<file path="src/rtl/icd_cmd_engine.sv">
// ICD frame decoder: header/address/data bytes to single-byte bus cycles.
// Optional bus watchdog enabled by defining ICD_BUS_TIMEOUT_EN.
module icd_cmd_engine #(
  parameter int         TIMEOUT_CYC = 255,
  parameter logic [7:0] IDLE_TX     = 8'h00
) (
  input  logic        clk6x,
  input  logic        reset,
  input  logic [7:0]  rx_byte_i,
  input  logic        rx_hdr_en_i,
  input  logic        rx_db_en_i,
  output logic [7:0]  tx_byte_o,
  output logic        tx_en_o,
  output logic [23:0] bus_addr_o,
  output logic [7:0]  bus_wdata_o,
  output logic        bus_rd_o,
  output logic        bus_wr_o,
  input  logic [7:0]  bus_rdata_i,
  input  logic        bus_ack_i,
  output logic        busy_o
);

  typedef enum logic [3:0] {
    S_IDLE, S_ADDR0, S_ADDR1, S_ADDR2, S_WDATA,
    S_WBUS, S_RBUS, S_RDATA, S_IGNORE
  } state_t;

  state_t      state, state_d;
  logic        cmd_wr, cmd_wr_d;
  logic        ainc, ainc_d;
  logic [23:0] addr, addr_d, addr_inc;
  logic [7:0]  wdat, wdat_d;
  logic        ovr, ovr_d;
  logic        tmo, tmo_d;
  logic        disc, disc_d;
  logic        pend, pend_d;
  logic        rd_d, wr_d, txen_d;
  logic [23:0] baddr_d;
  logic [7:0]  bwdat_d, txb_d;
  logic        busy, done, own, req, tmo_hit;

  assign busy     = bus_rd_o | bus_wr_o;
  assign busy_o   = busy;
  assign done     = busy & (bus_ack_i | tmo_hit);
  assign own      = done & ~disc & ~rx_hdr_en_i;
  assign addr_inc = addr + {23'd0, ainc};

`ifdef ICD_BUS_TIMEOUT_EN
  logic [7:0] cnt;

  assign tmo_hit = busy & ~bus_ack_i &
                   (cnt == 8'(TIMEOUT_CYC - 1));

  always_ff @(posedge clk6x) begin
    if (reset || !busy || done) cnt <= 8'd0;
    else                        cnt <= cnt + 8'd1;
  end
`else
  assign tmo_hit = 1'b0;
`endif

  always_comb begin
    state_d  = state;
    cmd_wr_d = cmd_wr;
    ainc_d   = ainc;
    addr_d   = addr;
    wdat_d   = wdat;
    ovr_d    = ovr;
    tmo_d    = tmo;
    disc_d   = disc;
    pend_d   = pend;
    rd_d     = bus_rd_o;
    wr_d     = bus_wr_o;
    baddr_d  = bus_addr_o;
    bwdat_d  = bus_wdata_o;
    txb_d    = tx_byte_o;
    txen_d   = 1'b0;
    req      = 1'b0;

    if (done) begin
      rd_d   = 1'b0;
      wr_d   = 1'b0;
      disc_d = 1'b0;
    end

    if (own) begin
      if (bus_wr_o) begin
        addr_d  = addr_inc;
        state_d = S_WDATA;
      end else begin
        txb_d   = bus_ack_i ? bus_rdata_i : 8'hFF;
        txen_d  = 1'b1;
        state_d = S_RDATA;
      end
      if (!bus_ack_i) tmo_d = 1'b1;
    end

    if (rx_hdr_en_i) begin
      pend_d = 1'b0;
      // an abandoned request keeps running; its result is dropped
      if (busy && !done) disc_d = 1'b1;
      unique case (1'b1)
        rx_byte_i[3:0] == 4'd0: begin
          txb_d   = {ovr, tmo, 2'b00, state};
          txen_d  = 1'b1;
          ovr_d   = 1'b0;
          tmo_d   = 1'b0;
          state_d = S_IGNORE;
        end
        rx_byte_i[3:0] == 4'd1,
        rx_byte_i[3:0] == 4'd2: begin
          cmd_wr_d = rx_byte_i[0];
          ainc_d   = rx_byte_i[4];
          txb_d    = IDLE_TX;
          txen_d   = 1'b1;
          state_d  = S_ADDR0;
        end
        default: state_d = S_IGNORE;
      endcase
    end else if (rx_db_en_i) begin
      unique case (state)
        S_ADDR0: begin
          addr_d[7:0] = rx_byte_i;
          state_d     = S_ADDR1;
        end
        S_ADDR1: begin
          addr_d[15:8] = rx_byte_i;
          state_d      = S_ADDR2;
        end
        S_ADDR2: begin
          addr_d[23:16] = rx_byte_i;
          state_d       = cmd_wr ? S_WDATA : S_RBUS;
          req           = ~cmd_wr;
        end
        S_WDATA: begin
          wdat_d  = rx_byte_i;
          state_d = S_WBUS;
          req     = 1'b1;
        end
        S_WBUS, S_RBUS: ovr_d = 1'b1;
        S_RDATA: begin
          addr_d  = addr_inc;
          state_d = S_RBUS;
          req     = 1'b1;
        end
        default: ;
      endcase
    end

    // address/data reach the bus only at issue, so a draining request is untouched
    if ((req || pend) && !rx_hdr_en_i) begin
      if (!busy || done) begin
        rd_d    = ~cmd_wr;
        wr_d    = cmd_wr;
        baddr_d = addr_d;
        bwdat_d = wdat_d;
        pend_d  = 1'b0;
      end else begin
        pend_d  = 1'b1;
      end
    end
  end

  always_ff @(posedge clk6x) begin
    if (reset) begin
      state       <= S_IDLE;
      cmd_wr      <= 1'b0;
      ainc        <= 1'b0;
      addr        <= 24'd0;
      wdat        <= 8'd0;
      ovr         <= 1'b0;
      tmo         <= 1'b0;
      disc        <= 1'b0;
      pend        <= 1'b0;
      bus_rd_o    <= 1'b0;
      bus_wr_o    <= 1'b0;
      bus_addr_o  <= 24'd0;
      bus_wdata_o <= 8'd0;
      tx_byte_o   <= 8'd0;
      tx_en_o     <= 1'b0;
    end else begin
      state       <= state_d;
      cmd_wr      <= cmd_wr_d;
      ainc        <= ainc_d;
      addr        <= addr_d;
      wdat        <= wdat_d;
      ovr         <= ovr_d;
      tmo         <= tmo_d;
      disc        <= disc_d;
      pend        <= pend_d;
      bus_rd_o    <= rd_d;
      bus_wr_o    <= wr_d;
      bus_addr_o  <= baddr_d;
      bus_wdata_o <= bwdat_d;
      tx_byte_o   <= txb_d;
      tx_en_o     <= txen_d;
    end
  end

endmodule
</file>
<file path="config.mk">
export PLATFORM = asap7
export DESIGN_NAME = icd_cmd_engine
export DESIGN_NICKNAME = d
export VERILOG_FILES = /design/src/rtl/icd_cmd_engine.sv
export SDC_FILE = /design/constraint.sdc
export NUM_CORES = 1
export LEC_CHECK = 0
export BUFFER_PORTS_ARGS = -buffer_cell BUFx2_ASAP7_75t_R
export CAP_MARGIN = 20
export CORE_UTILIZATION = 55
export CORNER = BC
export CTS_BUF_LIST = BUFx4_ASAP7_75t_R
export DETAILED_ROUTE_END_ITERATION = 10
export GPL_TIMING_DRIVEN = 0
export PLACE_DENSITY_LB_ADDON = 0.08
export REMOVE_ABC_BUFFERS = 1
export SYNTH_ARGS = -nofsm -noshare
export SYNTH_HDL_FRONTEND = slang
export SYNTH_SLANG_ARGS = --single-unit
</file>
<file path="constraint.sdc">
# times in ps, capacitances in fF
create_clock -name clk6x -period 280 [get_ports clk6x]
set_clock_uncertainty 5 [all_clocks]
set_input_delay 14 -clock clk6x [delete_from_list [all_inputs] [get_ports clk6x]]
set_output_delay 14 -clock clk6x [all_outputs]
set_load 10 [all_outputs]
</file>
## After elaboration in Yosys (flattened, before gate mapping)

Index checks and enable logic that the tools add are counted.
Widths: inputs -> output; s select.

| operators by class | value |
|---|---|
| add/sub/neg operators | 1 |
| $mul | 0 |
| divide/modulo/power cells | 0 |
| order comparisons | 0 |
| equality and inequality tests | 10 |
| shift operators | 0 |
| muxes and demuxes | 49 |
| bitwise logic cells | 7 |
| reduce and logical (&&, ||, !) cells | 18 |

Operator list:

| kind | number |
|---|---|
| $mux 24 | 4 |
| $pmux 8 s2 | 4 |
| $mux 8 | 7 |
| $mux 1 | 26 |
| $add 24x1->24 | 1 |
| $pmux 4 s5 | 1 |
| $eq 4x3->1 const B | 4 |
| $mux 4 | 4 |
| $eq 4x2->1 const B | 3 |
| $eq 4x1->1 const B | 2 |
| $reduce_bool 2->1 | 3 |
| $reduce_or 2->1 | 3 |
| $logic_not 4->1 | 1 |
| $mux 2 | 2 |
| $reduce_and 2->1 | 2 |
| $and 1x1->1 | 3 |
| $logic_not 1->1 | 3 |
| $not 1->1 | 3 |
| $reduce_and 3->1 | 1 |
| $reduce_or 3->1 | 1 |
| $logic_and 1x1->1 | 2 |
| $logic_or 1x1->1 | 2 |
| $ne 2x1->1 const B | 1 |
| $pmux 1 s2 | 1 |
| $or 1x1->1 | 1 |

| word-level totals | value |
|---|---|
| bits in registers | 85 |
| latch bits | 0 |
| RAM bits | 0 |
| memory bits (read-only) | 0 |
| memories | 0 |

## Depth between registers and ports, before layout

Gate-level depths: netlist of run 1.

| logic depth | value |
|---|---|
| word-level depth | 8 |
| mapped depth | 8 |

## Worst setup path before layout of run 1

Ideal clock, no wire load.

| timing | value |
|---|---|
| kind | register -> register |
| start | reg bus_wr_o |
| end | reg bus_addr_o[23] |
| library setup time | 15.2 ps |
| arrival | 214.7 ps |
| slack | 45.1 ps |
| stages on the path, launching flop included | 8 |
| cells stage by stage | DFFHQNx1 > BUFx2 > INVx1 > AND4x1 > BUFx2 > AND5x1 > OA21x2 > OA31x2 |

| on the way | value |
|---|---|
| cells in the longest elaborated chain, start to end | 8 |
| elaborated cells between the ends (all ways) | 12 |
| those cells by class | mux: 5; bitwise: 4; reduce/logical: 3 |

Ends and longest elaborated chain:

| what | RTL line | text |
|---|---|---|
| start: declaration | 17 | `output logic bus_wr_o,` |
| start signal: assignment | 192 | `bus_wr_o <= wr_d;` |
| $or 1x1->1 | 42 | `assign busy = bus_rd_o \| bus_wr_o;` |
| $and 1x1->1 | 44 | `assign done = busy & (bus_ack_i \| tmo_hit);` |
| $and 1x1->1 (2 in series) | 45 | `assign own = done & ~disc & ~rx_hdr_en_i;` |
| $mux 24 | 86 | `if (own) begin` |
| $pmux 8 s2 | 121 | `unique case (state)` |
| $mux 24 | 120 | `end else if (rx_db_en_i) begin` |
| $mux 24 | 98 | `if (rx_hdr_en_i) begin` |
| end signal: assignment | 193 | `bus_addr_o <= baddr_d;` |
| end: declaration | 14 | `output logic [23:0] bus_addr_o,` |

Several ways; a longest one is shown, not always the timed one.
A chain may end at the register's enable or synchronous reset.

## Worst setup path after layout of run 1

| timing | value |
|---|---|
| start | reg ainc |
| end | reg bus_addr_o[21] |

| on the way | value |
|---|---|
| cells in the longest elaborated chain, start to end | 6 |

Ends and longest elaborated chain:

| what | RTL line | text |
|---|---|---|
| start: declaration | 30 | `logic ainc, ainc_d;` |
| start signal: assignment | 184 | `ainc <= ainc_d;` |
| $add 24x1->24 (*) | 46 | `assign addr_inc = addr + {23'd0, ainc};` |
| $mux 24 | 87 | `if (bus_wr_o) begin` |
| $mux 24 | 86 |  |
| $pmux 8 s2 | 121 |  |
| $mux 24 | 120 |  |
| $mux 24 (*) | 98 |  |

Mark *: on every way between the ends. The rest lies on a longest branch, timed or not.

==> run summary, run 1 <==
The flow ran to the end, and the final reports show no timing, DRC or antenna violations. The total overflow left after global routing is 0. The total inserted antenna cells came out at 0. The initial cell density of the core is a little under three fifths. The highest ir drop seen on vdd came out at between 0.004 and 0.005 V. Counting I/O delays and the setup requirement, the final critical path takes approximately 270 ps. The H-tree depth came out at 3. The leakage power total is between 50 and 60 nW.

In the layout the commonest cells are INVx1 (86), DFFHQNx1 (84), BUFx2 (84). The average cell area after synthesis is about 0.12 µm². The final-report hold violation count is 0.

STA classifies the critical path endpoint as a flop. The fmax came out at about 3700 MHz. After technology mapping, the gate count stands at about 630. The placer congestion estimate is about 0.57.

The reported max-cap violation count came out at 0. The library cell used most frequently in the layout, excluding fill and tap cells, is INVx1. Setup violations remaining at the end of the flow were counted as 0. The count of buffers added on input and output ports is 64. The net count reported at finish came out at approximately 700. The required time of the critical path is 316 ps. The min-delay analysis places its worst path in the category input pin to flop. The core outline area is between 100 and 150 µm². The residual DRC count is 0. In this run, synthesis produced a sequential element count of 85.

The share of total power dissipated in the clock network is around 34%. The final number of max-transition violations came out at 0. The relative slew slack came out at about 46%. CTS placed an instance of BUFx4 at the clock tree root. The largest individual stage delay along the critical path comes from the cell OR5x2.

The slew at the pin closest to its max-slew limit is 172.4 ps. The via count of the first global-routing pass is between 5,000 and 6,000. The top fanout value on the critical path came out at 20. The internal power of the cells totals 589.8 µW. Entering global routing, the biggest net connects 34 pins.

The TritonCTS buffer count is 9. The total routing usage reported by global routing came out at about a tenth. The part of the power in combinational logic came out at about 7.5%. The routed via count divided by cell count is about 7.9. The worst setup path is launched from a flop. The number of buffers on the longest clock path came out at 2.

Once detailed placement completed, the half-perimeter wirelength came to between 1000 and 1500 µm. Per report_power, the sequential group accounts for 58.5% of the total. The number of inserted filler cells in the final layout is around 770. Sequential cells were found to cover a little under a third of the synthesized design area.

For this design, the sink count on the clock tree is 85. After synthesis the cells add up to between 70 and 80 µm². The total negative slack came out at 0 ps. The first routing iteration left ~140 violations. The routed wire length is 1688 µm. Setup repair after global routing left no endpoint under its margin. Data on the critical path arrives at its endpoint at roughly 300 ps. The via total after detailed routing came out at 6,026. TritonCTS built the clock tree. The die height came out at about 14 µm. In this run the horizontal extent of the chip is 13.91 µm. The unique cell type count in the Yosys netlist came out at 35. The first global-routing pass estimated 2669 µm of wire. The critical path contains buffers and inverters numbering 0 combined. The critical path is of the flop to flop type. The post-route worst hold slack came out at approximately 1.7 ps. The proportion of layout cells with a drive suffix above 1 came out at around 39%. The cell row count is 43. The die covers a little under 200 µm².

The power density relative to cell area came out at slightly above 9000 nW/µm². Summed over all nets, the switching power comes to between 200 and 250 µW. For this run, the number of Yosys warnings is 1. The boundary pin count is 65. The family with the most delay on the worst path is simple AND/OR/NAND/NOR gates.

The remaining antenna violation count came out at 0. The clock latency reported for the late side of the worst-skew pair is 49 ps. The wire length per cell after detailed routing came out at 2.207 µm.

The relative area change from synthesis to final layout is 8.424%. The critical path goes through OR5x2 > OR4x2 > OAI21x1 > AND4x1 > OA31x2. The fraction of power spent switching nets came out at between 20% and 30%. The worst stage delay on the critical path is roughly 71 ps.

Clock-pin slew was measured on the worst setup and hold paths at around 20 ps. The number of iterations in the first detailed-routing pass came out at 6. The share of the clock period used by the worst path after layout is 97.44%.
==> worst reg2reg max path, stage delays in order (launching register included) <==
cell	delay, ps
DFFHQNx1	57
OR5x2	73
OR4x2	62
OAI21x1	20
AND4x1	28
OA31x2	22
==> metrics by stage <==
step / setup WS [ps] / power [mW] / utilization (%) / cell area [µm²] / std cells
5_1_grt: 3.519 / 0.8096 / 61.36 / 84.64 / 765
6_report: 7.172 / 0.7922 / 61.36 / 84.64 / 765
2_1_floorplan: 4.046 / 0.5089 / - / 73.89 / 577
3_5_place_dp: -20.14 / 0.5351 / 59.15 / 81.59 / 729
3_3_place_gp: -22.23 / 0.5317 / 58.77 / 81.06 / 727
4_1_cts: 3.727 / 0.7941 / 61.22 / 84.43 / 763
==> metal layers <==
| metal | wire, µm | GRT usage, % | part of all wire (%) |
|---|---|---|---|
| M7 | 0 | 0 | 0 |
| M6 | 2 | 0 | 0.12 |
| M5 | 52 | 3.296 | 3.1 |
| M4 | 164 | 2.954 | 9.7 |
| M3 | 827 | 21.31 | 49 |
| M2 | 641 | 24.34 | 38 |
==> registers in the layout, indices dropped and copies added (netlist names) <==
name         flops
bus_wr_o         1
bus_rd_o         1
bus_wdata_o      8
ainc             1
disc             1
cmd_wr           1
state            4
bus_addr_o      24
addr            24
tmo              1
tx_en_o          1
ovr              1
tx_byte_o        8
pend             1
wdat             8
==> Yosys cell counts <==
library cell  count  share of area, %
INVx1            86               4.8
DFFHQNx1         85                32
OA21x2           56               7.3
BUFx2            46               4.3
NAND2x1          36               4.0
OR3x1            28               3.1
AND2x2           23               2.6
AND3x1           23               2.6
OA31x2           22               6.2
OR2x2            22               2.5
AO21x1           21               2.4
NOR2x1           21               2.4
OA211x2          18               2.7
OAI21x1          18               2.7
AO32x1           16               2.4
OR4x1            16               2.1
OR5x1            14               2.1
AND4x1           13               1.7
AND5x1           12               1.8
AOI21x1          12               1.8
AO31x2            7               2.1
BUFx3             6              0.67
XOR2x2            6               1.2
NOR3x1            4              0.82
AO221x1           3              0.56
AOI211x1          3              0.67
AOI221x1          3              0.78
AO33x2            2              0.37
BUFx6f            2              0.37
XNOR2x2           2              0.41
AND4x2            1              0.15
AO22x1            1              0.17
OA222x2           1              0.22
OA33x2            1              0.19
OAI22x1           1              0.19
==> path summary, 6_finish.rpt <==
path | cells past startpoint | to | start | slack (ps)
worst max-delay path | 5 | bus_addr_o[21]$_SDFFE_PP0P_ | ainc$_SDFFE_PP0P_ | 7
worst min register to register | 2 | tmo$_SDFF_PP0_ | tmo$_SDFF_PP0_ | 40
worst max register to register | 5 | bus_addr_o[21]$_SDFFE_PP0P_ | ainc$_SDFFE_PP0P_ | 7
worst min-delay path | 5 | tx_byte_o[6]$_SDFF_PP0_ | bus_rdata_i[6] | 2
==> kinds of logic (layout without fill, tap and decap cells) <==
family                    count (synthesis)  after routing  share of synthesized area [%]
buffers and inverters                   140            188                          10.16
xor gates and xnor gates                  8              8                          1.644
DFF                                      85             85                          31.75
and+or+nand+nor                         213            213                          25.79
AOI/OAI and AO/OA                       185            185                          30.65
==> power groups by stage <==
stage / clock [mW] / combinational [mW] / sequential, mW
5_1_grt: 0.284 / 0.0619 / 0.463
6_report: 0.269 / 0.0594 / 0.464
3_5_place_dp: 0 / 0.0535 / 0.482
3_3_place_gp: 0 / 0.0501 / 0.482
4_1_cts: 0.272 / 0.0586 / 0.464
2_1_floorplan: 0 / 0.0281 / 0.481
==> final cells by class <==
class	count	area (µm²)	area share, %
Sequential cell	85	24.80	29.30
Clock inverter	4	0.2916	0.3445
Clock buffer	12	1.225	1.447
Inverter	86	3.762	4.444
Tap cell	86	2.508	2.963
Timing Repair Buffer	86	6.648	7.855
Multi-Input combinational cell	406	45.40	53.64
==> what timing repair did <==
item | in CTS | in global routing
gates resized for setup | 1 | 4
hold buffers | 18 | 2
endpoints found under the setup margin | 22 | 16
setup buffers | 0 | 0
hold endpoints to repair | 34 | 2
No activity file was read; power rests on OpenSTA's default activity.
==> run 2: changes to the inputs <==
--- a/config.mk
+++ b/config.mk
@@ -7,7 +7,7 @@
 export LEC_CHECK = 0
 export BUFFER_PORTS_ARGS = -buffer_cell BUFx2_ASAP7_75t_R
 export CAP_MARGIN = 20
-export CORE_UTILIZATION = 55
+export CORE_UTILIZATION = 25
 export CORNER = BC
 export CTS_BUF_LIST = BUFx4_ASAP7_75t_R
 export DETAILED_ROUTE_END_ITERATION = 10
==> run summary, run 2 (same netlist as run 1, synthesis figures left out) <==
The M2 wire length came out at 931 µm (+45%). The buffers inserted during post-CTS setup optimization came to 0 (unchanged). The total routing usage reported by global routing came to 6.694% (-4.0 points).

The run finished with clean final reports. The count of port buffers added during placement is 64 (unchanged). The number of iterations in the first detailed-routing pass came out at 3 (-3). The sum of internal, switching and leakage power came out at 781.9 µW (-1.3%). The switching power of the nets is 215.6 µW (+6.5%).

The relative slew slack is 46.57% (+0.43 points). The die area came out at 386.9 µm² (+100%). Setup repair after global routing left no endpoint under its margin.

The part of the power in combinational logic came out at 7.8% (+0.3 points). TritonCTS built the clock tree. The leakage power total came out at 55.49 nW (+0.24%).

The total negative slack came to 0 ps (unchanged). The top cell types in the final layout, fill and taps aside, are BUFx2 (88), INVx1 (86), DFFHQNx1 (83). The TritonCTS buffer count is 9 (unchanged). The share of the clock period used by the worst path after layout came to 97.79% (+0.35 points). The most common cell after layout, fill and taps aside is BUFx2. The routed via count divided by cell count came out at 7.377 (-6.4%).

The number of buffers on the longest clock path came out at 2 (unchanged). The register clock-pin slew on the reported worst setup and hold paths was 19 ps (about the same). The startpoint type of the worst setup path is a flop.

The largest net degree at the start of global routing came out at 34 (unchanged). The proportion of power drawn by flip-flops and latches was 59.3% (+0.8 points). The power density relative to cell area is 9090 nW/µm² (-2.9%).

The remaining antenna violation count is 0 (unchanged). The number of DRC markers in iteration 0 is 115 (-19%). The number of inserted filler cells in the final layout came out at 1,451 (+90%). The width of the die came out at 19.67 µm (+41%). The clock latency reported for the late side of the worst-skew pair was 51 ps (+2 ps). The residual DRC count came to 0 (unchanged). In this run the critical register-to-register path is captured at bus_addr_o[16]$_SDFFE_PP0P_. The placer congestion estimate came to 0.5448 (-5.2%).

The initial cell density of the core came out at 25.27% (-31 points). The design internal power came out at 566.3 µW (-4.0%). The reported max-cap violation count came out at 0 (unchanged). The critical path data arrival time came out at 312 ps (+3 ps). The via total after detailed routing is 5,990 (-0.60%). The relative area change from synthesis to final layout is 10.20%. The top fanout value on the critical path is 20 (unchanged).

The routed wire length is 2134 µm (+26%). The fraction of power spent switching nets is 27.57% (+2.0 points). The final-report hold violation count is 0 (unchanged). The H-tree depth was 3 (unchanged).

In this run the worst hold path is classified as input pin to flop. The startpoint of the most critical register-to-register path is ainc$_SDFFE_PP0P_. The endpoint class of the critical path is a flop. The via count of the first global-routing pass is 5,627 (+2.2%). The highest ir drop seen on vdd came out at 0.001868 V (-57%). The largest registers in the layout are addr x24, bus_addr_o x24.

Signal routing reaches up to M5. The final critical delay including setup and external delays was 273.8 ps (+0.9910 ps). The clock power share came out at 32.9% (-1.1 points). The wire length on M4 is 111 µm (-32%).

The classification of the worst setup path is flop to flop. The critical path starts at ainc$_SDFFE_PP0P_. The number of cell instances on the worst register-to-register path is 5 (unchanged).

The die height came out at 19.67 µm (+41%). The total M3 wirelength after detailed routing came out at 1050 µm (+27%). The fmax came to 3652 MHz (-0.36%).

The boundary pin count is 65 (unchanged). The number of setup violations in the final report is 0 (unchanged). The slew at the pin closest to its max-slew limit was 171.0 ps (-1.391 ps). The critical path ends at bus_addr_o[16]$_SDFFE_PP0P_. The final number of max-transition violations came out at 0 (unchanged).

The total area of sequential cells is 24.82 µm² (about the same). The total global routing overflow is 0 (unchanged). The required time of the critical path is 318 ps (+2 ps). In this run the clock root is driven by a BUFx4. The area of combinational cells with multiple inputs came out at 45.40 µm² (unchanged).

The core outline area is 309.0 µm² (+120%). The total inserted antenna cells is 0 (unchanged). The estimated wirelength of the detail-placed design came out at 1462 µm (+25%).

The global-route wire length before repair is 3195 µm (+20%). The wire length per cell after detailed routing came out at 2.628 µm (+19%). The proportion of layout cells with a drive suffix above 1 was 39.88% (+0.41 points). The number of sinks on the clock net is 85 (unchanged). The reg-to-reg setup timing slack came to 6 ps (about the same). The cell row count is 65 (+51%). The net count reported at finish is 699 (+0.58%).
run 2: critical path, stage by stage, from the launching register on:
cell and delay, ps:
DFFHQNx1 57, OR5x2 71, OR3x2 54, OR3x1 30
AOI221x1 18, OA31x2 23
run 2: metal layers:
layer / vias up / GRT usage (%)
M7: - / 0
M6: 0 / 0
M5: 0 / 1.183
M4: 50 / 1.881
M3: 235 / 13.88
M2: 3370 / 15.36
M1: 2335 / -
run 2: layout make-up:
type	instances	area share (%)
clock buffer	9	1.068
inverter	86	4.373
sequential	85	28.85
multi-input combinational	406	52.78
clock inverter	6	0.4576
tap	130	4.407
timing repair buffer	90	8.068
run 2: per-stage QoR:
| stage | cell area [µm²] | util, % | hold slack [ps] | worst slack [ps] | std cells |
|---|---|---|---|---|---|
| 5_1_grt | 86.02 | 27.84 | 1.201 | 0.3476 | 812 |
| 3_5_place_dp | 82.87 | 26.82 | 38.46 | -24.31 | 773 |
| 4_1_cts | 85.96 | 27.82 | 0.8919 | 0.3719 | 812 |
| 3_3_place_gp | 82.35 | 26.65 | 38.29 | -46.19 | 771 |
| 6_report | 86.02 | 27.84 | 2.967 | 6.181 | 812 |
| 2_1_floorplan | 73.89 | - | 3.734 | 4.046 | 577 |
run 2: worst min path at each step:
stage,cells past startpoint,slack [ps],startpoint,end
finish,3,3,rx_byte_i[4],ainc$_SDFFE_PP0P_
detailed placement,2,38,tmo$_SDFF_PP0_,tmo$_SDFF_PP0_
floorplan,1,4,reset,bus_rd_o$_SDFF_PP0_
global route,3,1,rx_byte_i[4],ainc$_SDFFE_PP0P_
global placement,2,38,tmo$_SDFF_PP0_,tmo$_SDFF_PP0_
CTS,3,0.9,rx_byte_i[4],ainc$_SDFFE_PP0P_
run 2: power by group through the flow:
stage / Clock (mW) / Sequential (mW) / Combinational (mW)
2_1_floorplan: 0 / 0.481 / 0.0281
4_1_cts: 0.265 / 0.463 / 0.0621
3_3_place_gp: 0 / 0.482 / 0.0530
6_report: 0.258 / 0.463 / 0.0611
5_1_grt: 0.278 / 0.463 / 0.0646
3_5_place_dp: 0 / 0.482 / 0.0563
run 2: what timing repair did:
| action | in CTS | in global routing |
|---|---|---|
| resized for setup | 2 | 4 |
| hold buffers | 24 | 0 |
| setup endpoints to repair | 29 | 11 |
| hold endpoints to repair | 29 | 0 |
==> run 3: changes to the inputs <==
--- a/config.mk
+++ b/config.mk
@@ -5,7 +5,7 @@
 export SDC_FILE = /design/constraint.sdc
 export NUM_CORES = 1
 export LEC_CHECK = 0
-export BUFFER_PORTS_ARGS = -buffer_cell BUFx2_ASAP7_75t_R
+export BUFFER_PORTS_ARGS = -buffer_cell BUFx4_ASAP7_75t_R
 export CAP_MARGIN = 20
 export CORE_UTILIZATION = 25
 export CORNER = BC
==> run summary, run 3 (same netlist as run 1, synthesis figures left out) <==
In this run the critical register-to-register path is launched from ainc$_SDFFE_PP0P_. The routed via count divided by cell count is 7.406 (+0.40%). The clock latency reported for the late side of the worst-skew pair came out at 51 ps (about the same).

The wire length on M4 came out at 113 µm (+1.8%). The family with the most delay on the worst path is simple AND/OR/NAND/NOR gates. The reg-to-reg setup timing slack came out at 3 ps (-3 ps). The largest net degree at the start of global routing is 34 (unchanged). The library cell used most frequently in the layout, excluding fill and tap cells, is INVx1.

Signal routing reaches up to M5. The estimated wirelength of the detail-placed design is 1453 µm (-0.55%). The share of the clock period used by the worst path after layout is 98.90% (+1.1 points).

The boundary pin count came to 65 (unchanged). The relative slew slack came out at 46.68% (+0.11 points). The core outline area is 309.0 µm² (unchanged). The clock tree from TritonCTS is done. The total area of sequential cells is 24.80 µm² (about the same).

The routed wire length was 2104 µm (-1.4%). The via total after detailed routing came to 5,977 (-0.22%). In the layout the commonest cells are INVx1 (86), DFFHQNx1 (84), BUFx4 (74). The worst setup path is of the flop to flop kind. The critical path data arrival time came to 315 ps (+3 ps).

The part of the power in combinational logic is 8.1% (+0.3 points). Relative to the synthesized area, the layout overhead comes to 12.14%. In the final layout, the registers with the most flip-flops are addr x24, bus_addr_o x24. The required time of the critical path is 318 ps (about the same). The total inserted antenna cells came out at 0 (unchanged). The startpoint type of the worst setup path is a flop. The clock power share came out at 33.5% (+0.6 points). The register clock-pin slew on the reported worst setup and hold paths was 22 ps (+3 ps).

The sum of internal, switching and leakage power is 793.2 µW (+1.4%). Setup repair after global routing left no endpoint under its margin. The number of cell instances on the worst register-to-register path came out at 5 (unchanged). The reg-to-reg endpoint is bus_addr_o[16]$_SDFFE_PP0P_. The area of combinational cells with multiple inputs is 45.40 µm² (unchanged). The reported max-cap violation count came out at 0 (unchanged). The wire length per cell after detailed routing was 2.607 µm (-0.79%). The number of DRC markers in iteration 0 was 105 (-8.7%). The initial cell density of the core came out at 25.27% (unchanged). The final-report hold violation count is 0 (unchanged). The root buffer cell chosen for the clock tree is BUFx4. The placer congestion estimate came out at 0.5468 (+0.37%).

The fmax is 3611 MHz (-1.1%). The switching power of the nets is 215.2 µW (-0.16%). The H-tree depth came out at 3 (unchanged). The cell row count is 65 (unchanged). The leakage power total came to 57.52 nW (+3.7%). The number of inserted filler cells in the final layout is 1,455 (+0.28%). The global-route wire length before repair came out at 3152 µm (-1.3%). The number of iterations in the first detailed-routing pass was 3 (unchanged). The M2 wire length is 916 µm (-1.6%).

The final critical delay including setup and external delays came out at 276.9 ps (+3.093 ps). The power density relative to cell area is 9061 nW/µm² (-0.32%). The signal on the critical path passes through OR5x2 > OR3x2 > OR3x1 > AOI221x1 > OA31x2.

The die area is 386.9 µm² (unchanged). The residual DRC count is 0 (unchanged). The post-route worst hold slack came to 1.516 ps (-1.451 ps).

The top fanout value on the critical path came out at 20 (unchanged). The die height is 19.67 µm (unchanged). The proportion of layout cells with a drive suffix above 1 came out at 39.29% (-0.59 points). The total global routing overflow is 0 (unchanged). The fraction of power spent switching nets came out at 27.13% (-0.43 points). The worst stage delay on the critical path came to 71 ps (about the same).

The slew at the pin closest to its max-slew limit is 170.6 ps (-0.3372 ps). The total routing usage reported by global routing came out at 6.582% (-0.11 points). The proportion of power drawn by flip-flops and latches is 58.4% (-0.9 points). The worst hold path terminates at tx_byte_o[2]$_SDFF_PP0_. The width of the die came to 19.67 µm (unchanged).

The run finished with clean final reports. The design internal power is 577.9 µW (+2.0%). The highest ir drop seen on vdd is 0.002475 V (+33%). The net count reported at finish came to 693 (-0.86%). The total M3 wirelength after detailed routing is 1030 µm (-1.9%). The startpoint identified for the worst hold timing path is bus_rdata_i[2]. The final non-filler cell total is 807 (-0.62%). The final number of max-transition violations came out at 0 (unchanged). The placed instance count came to 773 (unchanged). The remaining antenna violation count is 0 (unchanged). The number of buffers on the longest clock path is 2 (unchanged). The via count of the first global-routing pass is 5,588 (-0.69%). The cell depth of the worst hold path is 5 (+2). The count of port buffers added during placement is 64 (unchanged). The worst min-delay path class is input pin to flop. The number of setup violations in the final report is 0 (unchanged). The TritonCTS buffer count came to 9 (unchanged).

On the critical path, the stage with the largest delay is an instance of OR5x2. The critical path buffer and inverter count came out at 0 (unchanged). STA classifies the critical path endpoint as a flop.

The number of sinks on the clock net came to 85 (unchanged).
## run 3: cell types whose count changed in the layout (fill, tap and decap cells not counted)
cell	previous run	this run
DFFHQNx1	83	84
BUFx2	88	18
DFFHQNx2	2	1
BUFx4	9	74
## run 3: area by class of cell
cell class	count	area share (%)
Timing Repair Buffer	84	9.560
Clock inverter	6	0.4497
Inverter	86	4.297
Sequential cell	85	28.33
Tap cell	130	4.330
Multi-Input combinational cell	406	51.87
Clock buffer	10	1.166
## run 3: power groups by stage
stage | clock network [mW] | logic (mW) | registers (mW)
after CTS | 0.275 | 0.0655 | 0.463
after detailed placement | 0 | 0.0604 | 0.482
final | 0.266 | 0.0645 | 0.463
after floorplan | 0 | 0.0281 | 0.481
after global placement | 0 | 0.0571 | 0.482
after global routing | 0.285 | 0.0682 | 0.463
## run 3: worst reg2reg max path: stages (launching register included)
cell and delay (ps):
DFFHQNx1 58, OR5x2 72, OR3x2 61, OR3x1 33
AOI221x1 18, OA31x2 23
## run 3: how the worst max path moves through the flow
stage,depth (start not counted),startpoint,slack [ps],to
global route,5,ainc$_SDFFE_PP0P_,0.5,bus_addr_o[16]$_SDFFE_PP0P_
detailed placement,5,ainc$_SDFFE_PP0P_,-24,bus_addr_o[16]$_SDFFE_PP0P_
CTS,5,ainc$_SDFFE_PP0P_,2,bus_addr_o[15]$_SDFFE_PP0P_
finish,5,ainc$_SDFFE_PP0P_,3,bus_addr_o[16]$_SDFFE_PP0P_
global placement,5,ainc$_SDFFE_PP0P_,-24,bus_addr_o[16]$_SDFFE_PP0P_
floorplan,5,ainc$_SDFFE_PP0P_,4,bus_addr_o[16]$_SDFFE_PP0P_
## run 3: layer usage
metal,track usage [%],up-vias
M5,1.204,0
M2,15.44,3371
M6,0,0
M4,1.790,48
M7,0,-
M3,13.37,234
M1,-,2324
## run 3: timing repair
action,in CTS,in global routing
resized for setup,3,2
setup buffers,0,0
endpoints found under the setup margin,28,6
hold endpoints to repair,37,0
hold buffers,18,0
## run 3: metrics by stage
| stage | utilization (%) | cell area [µm²] | worst slack, ps | TNS [ps] |
|---|---|---|---|---|
| after floorplan | - | 73.89 | 4.046 | 0 |
| after detailed placement | 27.43 | 84.74 | -23.62 | -318.8 |
| after CTS | 28.32 | 87.51 | 2.366 | 0 |
| after global routing | 28.33 | 87.54 | 0.5180 | 0 |
| after global placement | 27.26 | 84.21 | -23.94 | -626.9 |
| final | 28.33 | 87.54 | 3.088 | 0 |
